`src/rtl/icache_line_fill.sv`:
```
// Direct-mapped read-only instruction cache with a single outstanding 128-bit
// line fill; hits are served combinationally, misses stall the fetch stage.
module icache_line_fill #(
    parameter int SETS = 8
) (
    input  logic         clock,
    input  logic         reset,
    input  logic         read,
    input  logic [31:0]  address,
    output logic [31:0]  instruction,
    output logic         busywait,
    input  logic         flush,
    output logic         mem_read,
    output logic [27:0]  mem_address,
    input  logic [127:0] mem_readdata,
    input  logic         mem_busywait
);
    localparam int IDX_W = $clog2(SETS);
    localparam int TAG_W = 28 - IDX_W;

    typedef enum logic [1:0] {
        IDLE,
        MEM_READ,
        FILL
    } state_t;

    state_t state, state_next;

    logic [SETS-1:0]  valid;
    logic [TAG_W-1:0] tag_mem  [SETS];
    logic [127:0]     data_mem [SETS];
    logic [27:0]      miss_addr;
    logic             flush_pending;

    logic [TAG_W-1:0] addr_tag;
    logic [IDX_W-1:0] addr_idx;
    logic [1:0]       addr_off;
    logic [IDX_W-1:0] fill_idx;
    logic [TAG_W-1:0] fill_tag;
    logic [127:0]     line_data;
    logic             hit;
    logic             miss;
    logic             unused_addr_bits;

    assign addr_tag  = address[31:4+IDX_W];
    assign addr_idx  = address[4+IDX_W-1:4];
    assign addr_off  = address[3:2];
    assign fill_idx  = miss_addr[IDX_W-1:0];
    assign fill_tag  = miss_addr[27:IDX_W];
    assign line_data = data_mem[addr_idx];

    // Instruction fetches are word aligned; the byte offset carries no information.
    assign unused_addr_bits = ^address[1:0];

    assign hit  = reset && read && (state == IDLE) && valid[addr_idx]
                  && (tag_mem[addr_idx] == addr_tag);
    assign miss = reset && read && (state == IDLE) && !hit;

    assign busywait    = reset && read && !hit;
    assign instruction = hit ? line_data[{addr_off, 5'b0} +: 32] : 32'h0;
    assign mem_address = miss_addr;

    always_ff @(posedge clock) begin
        if (!reset) begin
            state <= IDLE;
        end else begin
            state <= state_next;
        end
    end

    always_comb begin
        state_next = state;
        mem_read   = 1'b0;
        unique case (state)
            IDLE: begin
                if (miss) begin
                    state_next = MEM_READ;
                end
            end
            MEM_READ: begin
                mem_read = reset;
                if (!mem_busywait) begin
                    state_next = FILL;
                end
            end
            FILL: begin
                state_next = IDLE;
            end
            default: begin
                state_next = IDLE;
            end
        endcase
    end

    // A flush seen mid-fill is deferred so the fill finishes, then wipes every line.
    always_ff @(posedge clock) begin
        if (!reset) begin
            valid         <= '0;
            flush_pending <= 1'b0;
            miss_addr     <= '0;
        end else begin
            if (miss) begin
                miss_addr <= address[31:4];
            end
            if (state == FILL) begin
                valid[fill_idx] <= 1'b1;
            end
            if ((state == IDLE) && (flush || flush_pending)) begin
                valid <= '0;
            end
            if (state == IDLE) begin
                flush_pending <= 1'b0;
            end else begin
                flush_pending <= flush_pending | flush;
            end
        end
    end

    // The last beat of the block is already on mem_readdata while in FILL.
    always_ff @(posedge clock) begin
        if (reset && (state == FILL)) begin
            data_mem[fill_idx] <= mem_readdata;
            tag_mem[fill_idx]  <= fill_tag;
        end
    end

endmodule

```
`config.mk`:
```
export PLATFORM = ihp-sg13g2
export DESIGN_NAME = icache_line_fill
export DESIGN_NICKNAME = d
export VERILOG_FILES = /design/src/rtl/icache_line_fill.sv
export SDC_FILE = /design/constraint.sdc
export NUM_CORES = 1
export LEC_CHECK = 0
export ABC_CLOCK_PERIOD_IN_PS = 4600
export BUFFER_PORTS_ARGS = -buffer_cell sg13g2_buf_2
export CAP_MARGIN = 20
export CORE_MARGIN = 24
export CORE_UTILIZATION = 60
export CTS_CLUSTER_SIZE = 7
export DETAILED_ROUTE_END_ITERATION = 7
export PLACE_DENSITY = 0.81
export REMOVE_ABC_BUFFERS = 1
export SYNTH_ARGS = -nofsm -noshare
export SYNTH_HDL_FRONTEND = slang
export SYNTH_SLANG_ARGS = --single-unit
export TNS_END_PERCENT = 100
```
`constraint.sdc`:
```
create_clock -name clock -period 4.6 [get_ports clock]
set_clock_uncertainty 0.05 [all_clocks]
set_input_delay 0.46 -clock clock [delete_from_list [all_inputs] [get_ports clock]]
set_output_delay 0.46 -clock clock [all_outputs]
set_load 0.01 [all_outputs]
```
==> metrics.txt, run 1 <==
failing checks=max-fanout violations; Antenna Cells=0; largest cells by area after synthesis=dfrbpq_1, mux2_1, mux4_1; vias in the first global route=36177; VDD IR max=0.00275 V; Detailed Routing Iterations Pass 1=5; max-fanout violation count=1; worst path required time=between 4 and 5 ns; # hold bufs at CTS=0; crit end category=primary output; Iteration-0 DRC Markers=approximately 1300; clock sink count=between 1000 and 1500; post-CTS sizing=0; die height=467 µm; Tapcells=0; area grow syn2layout=20.2%; core area=approximately 170000 µm²; clock transition at the registers of the reported paths=~0.02 ns; FILL cells=around 6500; Seq. cell area=61900 µm²; total global routing overflow=0; residual DRC count=0; peak fanout along the critical path=8; post-synth top area cell=dfrbpq_1; Worst EP arrival=3.38 ns; Nets=approximately 5500; Post CTS Setup Buffer Count=0; Yosys cell types=25; final hold violation count=0; Mapped Area=106000 µm²; fin crit period=3.89 ns; row count=between 100 and 150; count leader, synth=mux2_1; fraction of layout instances using a drive strength above 1=about a tenth; cts bufs inserted=230; power per cell area=225 nW/µm²; Primary FF master, synth=dfrbpq_1; leak pwr=just under 4000 nW; DR vias/cell=between 6 and 7; detailed placement HPWL=136000 µm; Tcrit/Tclk final=84.6%; area occupied by multi-input gates=39700 µm²; area fraction of the dominant cell type after synthesis=58.6%; status=finished, violations left; Final WS setup=0.706 ns; Slew @ Worst Pin=0.886 ns; Place WS=0.553 ns; Slew headroom=64.6%; hold path depth=2; chip width=467 µm; # H-tree levels=5; root buf cell=buf_16; instance count of the mapped netlist=3622; critical path class=in2out; initial antenna violation count=1; reg2reg path depth=10; final slew viol count=0; first-pass GRT wire length=approximately 280000 µm; GRT Util Overall=10.9%; #FFs+latches synth=roughly 1300; I/O pin count=227; # Max-Cap Violations=0; DR vias=32307; drt wl/cell=34.9 µm; Starting Density=60.6%; Routed WL=186000 µm; Finish-stage setup viols=0; gpl congestion=0.476; crit path launch type=input port; synth cell count leaders=mux2_1, dfrbpq_1, mux4_1; CTS Buffer Depth=4; PortBufs=224; RSZ-0062 raised after global routing=no; register area share after synthesis=58.6%; Hold WS=between 0.1 and 0.15 ns; Clock Latency Late Sink=0.42 ns; hold crit path type=in2reg; Fmax=257 MHz; synthesis warning total=1; largest net degree at the start of global routing=17; TritonCTS clock tree=done; die area=218000 µm²; DRT antenna net count=0; Syn Area/Cell=29.1 µm²
-- logic make-up (layout without fill, tap and decap cells) --
kind of cell	count (synthesis)	after routing	share of synthesized area, %
multiplexers	1652	1652	35.2
flip-flops	1263	1263	58.6
buffers and inverters	420	874	3.70
AND/OR/NAND/NOR	203	203	1.65
AO/OA/AOI/OAI	58	58	0.499
XOR/XNOR	25	25	0.344
other	1	1263	0.00688
-- state kept, by name, summed over array words and instances (netlist names) --
signal and count:
data_mem 1024, flush_pending 1, mem_address 28, state 2, tag_mem 200, valid 8
-- layout make-up --
| class | instances | area share [%] |
|---|---|---|
| timing repair buffer | 628 | 4.02 |
| clock buffer | 241 | 8.62 |
| clock inverter | 1 | 0.00858 |
| inverter | 4 | 0.0172 |
| tie | 1263 | 7.23 |
| sequential | 1263 | 48.8 |
| multi-input combinational | 1938 | 31.3 |
-- where the power goes --
group	internal, mW	switching, mW
registers	15.8	0.221
clock network	7.61	3.48
logic	0.840	0.587
total	24.2	4.29
-- metal layers --
layer | wire, µm | vias up | track usage, %
Metal1 | - | 16896 | -
Metal3 | 83600 | 303 | 18.0
Metal5 | 21 | - | 0
Metal2 | 101000 | 15104 | 26.5
Metal4 | 2170 | 4 | 0.0915
-- stage by stage --
step | utilization [%] | instance area, µm² | total power [mW] | std cells | setup TNS [ns]
after CTS | 72.8 | 127000 | 28.5 | 5338 | 0
after floorplan | - | 111000 | 17.0 | 4468 | -1402.10
final | 72.8 | 127000 | 28.5 | 5338 | 0
after detailed placement | 66.5 | 116000 | 17.5 | 5096 | 0
after global routing | 72.8 | 127000 | 29.1 | 5338 | 0
after global placement | 66.5 | 116000 | 17.4 | 5096 | 0
-- cell usage in the layout (no fill, tap or decap), types with 12 or more instances in the layout --
| cell | Yosys | final |
|---|---|---|
| mux2_1 | 1294 | 1294 |
| mux4_1 | 358 | 358 |
| dfrbpq_1 | 1263 | 1263 |
| and2_1 | 61 | 61 |
| buf_2 | 154 | 247 |
| nor2b_1 | 23 | 23 |
| nand2_1 | 17 | 17 |
| buf_1 | 225 | 371 |
| a21oi_1 | 51 | 51 |
| buf_16 | 7 | 241 |
| xnor2_1 | 16 | 16 |
| nor2_1 | 63 | 63 |
| tiehi | 1 | 1263 |
| nand2b_1 | 12 | 12 |
-- critical path, cell delays in order --
cell and delay [ns]:
buf_2 0.25, buf_8 0.18, buf_1 0.35, mux4_1 0.33, mux2_1 0.13, xnor2_1 0.10, nand4_1 0.14, nor3_1 0.18
nand4_1 0.41, buf_1 0.27, buf_4 0.16, buf_1 0.19, nor2_1 0.10, buf_2 0.10
-- final timing paths --
path             startpoint              to  slack [ns]
max reg2reg  tag_mem[6][18]  mem_address[7]        1.90
min            mem_busywait        state[1]        0.11
max              address[6]  instruction[8]        0.71
min reg2reg        valid[6]        valid[6]        0.24
No activity file was read; power rests on OpenSTA's default activity.
==> run 2: changes to the inputs <==
- ABC_CLOCK_PERIOD_IN_PS: 4600 -> 3800
- clock period: 4.6 -> 3.8 ns (I/O delays scaled with it)
==> run 2 against run 1 <==
Against the previous run: the flow still finishes with violations (max-fanout violations); via count decreased by 0.44%; global-route usage barely moved; core utilization rose by 0.24 points; total power increased by 21%; final cell count increased by 0.54%; clock power grew 22%; sequential cell count stayed put; critical path depth unchanged; largest cell class unchanged.
==> metrics.txt, run 2 (synthesis results as in run 1) <==
area grow syn2layout=20.6%; clock transition at the registers of the reported paths=0.02 ns (about the same); clock sink count=1263 (unchanged); Largest register FFs=1024 (unchanged); initial antenna violation count=2 (+1); # H-tree levels=5 (unchanged); DR vias/cell=5.99 (-0.97%); Slew @ Worst Pin=1.05 ns (+0.161 ns); Tapcells=0 (unchanged); Top delay family on crit path=buffers and inverters; residual DRC count=0 (unchanged); DRT antenna net count=0 (unchanged); die height=467 µm (unchanged); Worst EP arrival=2.77 ns (-0.61 ns); status=finished, violations left; root buf cell=buf_16; chip width=467 µm (unchanged); largest net degree at the start of global routing=17 (unchanged); final hold violation count=0 (unchanged); crit end category=primary output; failing checks=max-fanout violations; crit path launch type=input port; Iteration-0 DRC Markers=1396 (+9.9%); Clk network pwr share=39.0% (about the same); combinational group share of total power=5.0% (about the same); Pint=29.3 mW (+21%); crit-path most repeated cell=buf_2; fin crit period=3.20 ns; DR vias=32166 (-0.44%); Clock Latency Late Sink=0.42 ns (about the same); total global routing overflow=0 (unchanged); GRT Util Overall=10.9% (-0.012 points); fraction of layout instances using a drive strength above 1=10.2% (+0.81 points); Buf+Inv Stages, Crit Path=7 (unchanged); placed cell count=5123 (+0.53%); commonest non-fill, non-tap cell in the layout=mux2_1; slowest cell on the critical path=buf_2; Hold WS=0.129 ns (+0.0154 ns); row count=110 (unchanged); hold crit path type=in2reg; Antenna Cells=0 (unchanged); delay of the slowest cell on the worst path=0.25 ns (-0.16 ns); most frequent cells in the layout=mux2_1, dfrbpq_1, tiehi, mux4_1, buf_1; RSZ-0062 raised after global routing=no; die area=218000 µm² (unchanged); detailed placement HPWL=136000 µm (+0.25%); max-fanout violation count=1 (unchanged); first-pass GRT wire length=281000 µm (-0.24%); sequential share of power=56.0% (about the same); core area=174000 µm² (unchanged); Detailed Routing Iterations Pass 1=4 (-1); vias in the first global route=36301 (+0.34%); Sw Ratio=15.1% (+0.032 points); Cell Count, Final, Fillers Out=5367 (+0.54%); worst path required time=3.37 ns (-0.72 ns); Finished Cell Area=127000 µm² (+0.34%); Tcrit/Tclk final=approximately 84%; Starting Density=60.6% (unchanged); peak fanout along the critical path=8 (unchanged); gpl congestion=0.476 (+0.11%); Area after DPL=116000 µm² (+0.34%); cts bufs inserted=230 (unchanged); final slew viol count=0 (unchanged); drt wl/cell=34.6 µm (-0.96%); TritonCTS clock tree=done; register name with the most flops=data_mem; Nets=5522 (+0.53%); Routed WL=186000 µm (-0.42%); # Max-Cap Violations=0 (unchanged); CTS Buffer Depth=4 (unchanged); I/O pin count=227 (unchanged); critical path cell sequence=buf_2 -> buf_2 -> buf_1 -> mux2_1 -> nor3_1 -> nor4_2 -> xor2_1 -> nor4_1 -> nand4_1 -> buf_4 -> buf_2 -> buf_1 -> nor2_1 -> buf_2; power per cell area=271 nW/µm² (+21%); VDD IR max=0.00504 V (+83%); Slew headroom=58.2% (-6.4 points); Finish-stage setup viols=0 (unchanged); Fmax=~310 MHz; PortBufs=224 (unchanged); critical path class=in2out; P_sw=5.21 mW (+21%); leak pwr=3920 nW (-0.73%); post-CTS sizing=0 (unchanged)
## run 2: cell types whose count changed in the layout (fill, tap and decap cells not counted), sizes merged
cell         change
dlygate4sd3      +1
buf             +28
## run 2: routing by layer
layer / vias up / routed length, µm / global-route usage (%) / share of wire [%]
Metal1: 16936 / - / - / -
Metal2: 14964 / 101000 / 26.5 / 54
Metal3: 266 / 83000 / 17.9 / 45
Metal4: 0 / 2040 / 0.0838 / 1.1
Metal5: - / 0 / 0 / 0
## run 2: area by class of cell
| type | instances | area [µm²] |
|---|---|---|
| clock buffer | 241 | 10900 |
| clock inverter | 1 | 10.9 |
| fill | 6515 | 47000 |
| inverter | 4 | 21.8 |
| multi-input combinational | 1938 | 39700 |
| sequential | 1263 | 61900 |
| tie | 1263 | 9170 |
| timing repair buffer | 657 | 5530 |
## run 2: repair_timing
item / CTS / global route
hold endpoints to repair: 1 / 0
setup buffers: 0 / 1
hold buffers: 1 / 0
endpoints found under the setup margin: 0 / 7
## run 2: power by group through the flow
stage / Clock, mW / Sequential, mW / Combinational [mW]
floorplan: 0 / 19.4 / 1.14
global placement: 0 / 19.4 / 1.66
detailed placement: 0 / 19.5 / 1.69
CTS: 13.5 / 19.3 / 1.71
global route: 14.0 / 19.4 / 1.86
finish: 13.5 / 19.3 / 1.72
## run 2: worst paths after layout
kind / from / endpoint / slack [ns] / cells after the start
max: address[6] / instruction[29] / 0.60 / 14
min: flush / flush_pending / 0.13 / 3
max reg2reg: mem_address[1] / data_mem[3][123] / 1.39 / 6
min reg2reg: valid[5] / valid[5] / 0.24 / 2
## run 2: worst reg2reg max path, stage delays in order (launching register included)
cell and delay (ns):
dfrbpq_1 0.19, buf_1 0.17, nand2_1 0.13, nor3_1 0.81, buf_1 0.39, buf_1 0.32
mux2_1 0.23
## run 2: per-stage QoR
| stage | setup slack, ns | power [mW] | TNS [ns] | util, % |
|---|---|---|---|---|
| floorplan | -4.64 | 20.5 | -1732.58 | - |
| global placement | 0.207 | 21.1 | 0 | 66.8 |
| detailed placement | 0.183 | 21.2 | 0 | 66.8 |
| CTS | 0.193 | 34.5 | 0 | 73.0 |
| global route | 0.260 | 35.3 | 0 | 73.1 |
| finish | 0.597 | 34.5 | 0 | 73.1 |
==> run 3: changes to the inputs <==
- ABC_CLOCK_PERIOD_IN_PS: 3800 -> 2600
- CORE_UTILIZATION: 60 -> 55
- PLACE_DENSITY: 0.81 -> 0.78
- clock period: 3.8 -> 2.6 ns (I/O delays scaled with it)
==> run 3 against run 2 <==
Against the previous run: the flow still finishes with violations (max-fanout violations); setup slack worse by 0.47 ns; via count is 1.9% higher; sequential share of layout area is 1.4 points lower; clock power is 46% higher; total power is 47% higher; register-to-register slack worse by 0.88 ns; final cell count is 3.7% higher; critical path depth is 3 lower; wire length is 1.3% higher; highest routed layer is now Metal5.
==> metrics.txt, run 3 (synthesis results as in run 1) <==
Sw Ratio=15.1% (+0.026 points); fraction of layout instances using a drive strength above 1=11.6% (+1.4 points); Top delay family on crit path=buffers and inverters; register name with the most flops=data_mem; DR vias/cell=5.89 (-1.8%); GRT Util Overall=10.2% (-0.77 points); Routed WL=188000 µm (+1.3%); P_sw=7.66 mW (+47%); Clock Latency Late Sink=0.42 ns (about the same); Hold WS=0.105 ns (-0.0243 ns); vias in the first global route=36585 (+0.78%); Worst EP arrival=2.17 ns (-0.60 ns); die height=486 µm (+4.0%); Final WS setup=0.123 ns (-0.475 ns); min-delay src=reset; r2r setup slk=0.51 ns (-0.88 ns); leak pwr=4770 nW (+22%); cts bufs inserted=230 (unchanged); placed cell count=5166 (+0.84%); drt wl/cell=33.8 µm (-2.4%); critical path cell sequence=buf_2 -> buf_4 -> buf_8 -> buf_2 -> buf_1 -> mux4_1 -> mux4_1 -> nor2b_1 -> a21oi_1 -> nor2_1 -> buf_2; hold path depth=3 (unchanged); gpl congestion=0.497 (+4.3%); first-pass GRT wire length=284000 µm (+0.94%); power per cell area=387 nW/µm² (+43%); area grow syn2layout=24.1%; CTS Buffer Depth=4 (unchanged); final hold violation count=0 (unchanged); initial antenna violation count=1 (-1); total global routing overflow=0 (unchanged); core area=190000 µm² (+9.2%); row count=115 (+4.5%); final slew viol count=0 (unchanged); FILL cells=7589 (+16%); combinational group share of total power=5.4% (+0.4 points); # Max-Cap Violations=0 (unchanged); chip width=486 µm (+4.0%); Nets=5723 (+3.6%); largest net degree at the start of global routing=17 (unchanged); Routed Metal3 length=86400 µm (+4.2%); Pint=43.0 mW (+47%); VDD IR max=0.0129 V (+160%); Clk network pwr share=38.8% (-0.2 points); I/O pin count=227 (unchanged); max-fanout violation count=1 (unchanged); worst path required time=2.29 ns (-1.08 ns); Tapcells=0 (unchanged); Detailed Routing Iterations Pass 1=5 (+1); clock sink count=1263 (unchanged); residual DRC count=0 (unchanged); Slew @ Worst Pin=0.528 ns (-0.520 ns); hold crit path type=in2reg; fin crit period=2.48 ns; die area=236000 µm² (+8.1%); slowest cell on the critical path=buf_1; critical path class=in2out; Place WS=-0.278 ns (-0.461 ns); Finish-stage setup viols=0 (unchanged); Tcrit/Tclk final=95.3%; root buf cell=buf_16; Starting Density=55.5% (-5.1 points); PortBufs=224 (unchanged); worst r2r dst=tag_mem[2][0]; peak fanout along the critical path=8 (unchanged); commonest non-fill, non-tap cell in the layout=mux2_1; end of the worst hold path=mem_address[1]; area occupied by multi-input gates=39800 µm² (+0.13%); fin util=68.8% (-4.2 points); status=finished, violations left; crit-path most repeated cell=buf_2; detailed placement HPWL=136000 µm (+0.13%); Iteration-0 DRC Markers=1216 (-13%); # H-tree levels=5 (unchanged); Cell Count, Final, Fillers Out=5568 (+3.7%); TritonCTS clock tree=done; RSZ-0062 raised after global routing=yes; DR WL Metal4=1490 µm (-27%); Antenna Cells=0 (unchanged); Slew headroom=79.0% (+21 points); crit end category=primary output; Worst path depth=11 (-3); Buf+Inv Stages, Crit Path=6 (-1); failing checks=max-fanout violations; crit path launch type=input port; Largest register FFs=1024 (unchanged); Fmax=404 MHz; sequential share of power=55.8% (-0.2 points); origin of the critical flop-to-flop path=state[1]; DR vias=32775 (+1.9%); DRT antenna net count=0 (unchanged); Metal2 WL=100000 µm (-0.51%); delay of the slowest cell on the worst path=0.35 ns (+0.10 ns); most frequent cells in the layout=mux2_1, tiehi, dfrbpq_1, mux4_1, buf_2; Seq. cell area=61900 µm² (about the same); clock transition at the registers of the reported paths=0.02 ns (about the same); reg2reg path depth=6 (unchanged)
==> run 3: power by group through the flow <==
| stage | sequential, mW | clock (mW) | combinational, mW |
|---|---|---|---|
| detailed placement | 28.5 | 0 | 2.50 |
| CTS | 28.3 | 19.7 | 2.69 |
| finish | 28.3 | 19.7 | 2.72 |
| global placement | 28.4 | 0 | 2.47 |
| floorplan | 28.3 | 0 | 1.67 |
| global route | 28.3 | 20.5 | 2.93 |
==> run 3: stage by stage <==
stage | TNS (ns) | cell area [µm²] | power [mW]
3_3_place_gp | -11.62 | 117000 | 30.9
3_5_place_dp | -11.06 | 117000 | 31.0
5_1_grt | -0.175 | 131000 | 51.7
6_report | 0 | 131000 | 50.6
4_1_cts | 0 | 131000 | 50.7
2_1_floorplan | -2882.64 | 111000 | 30.0
==> run 3: layer usage <==
layer   GRT usage, %  vias to the layer above  share of wire, %
Metal1             -                    17351                 -
Metal2          24.1                    15191                53
Metal3          17.1                      231                46
Metal4        0.0193                        2              0.79
Metal5             0                        -            0.0074
==> run 3: worst register-to-register path: stages, from the launching register on <==
cell      delay, ns
dfrbpq_1       0.19
inv_1          0.06
nor4_1         0.33
and2_1         0.50
buf_8          0.23
buf_1          0.37
mux2_1         0.26
==> run 3: timing repair <==
action / CTS / global route
pin swaps: 4 / 7
setup buffers: 1 / 6
cloned: 0 / 0
setup endpoints to repair: 33 / 33
gates resized for setup: 10 / 22
endpoints found under the hold margin: 1048 / 0
hold buffers: 155 / 0
==> run 3: layout make-up <==
type | instances | area share, %
clock inverters | 1 | 0.00831
inverters | 4 | 0.0166
multi-input cells | 1938 | 30.4
tie cells | 1263 | 7.00
clock buffers | 241 | 8.35
flip-flops and latches | 1263 | 47.2
repair buffers | 858 | 7.01
==> run 3: worst max-delay path by stage <==
stage | from | to | slack [ns]
after CTS | address[6] | instruction[29] | 0.005
after detailed placement | address[6] | instruction[29] | -0.28
final | address[5] | instruction[13] | 0.12
after floorplan | state[1] | data_mem[3][0] | -5.78
after global routing | tag_mem[5][4] | instruction[29] | -0.02
after global placement | address[6] | instruction[29] | -0.28
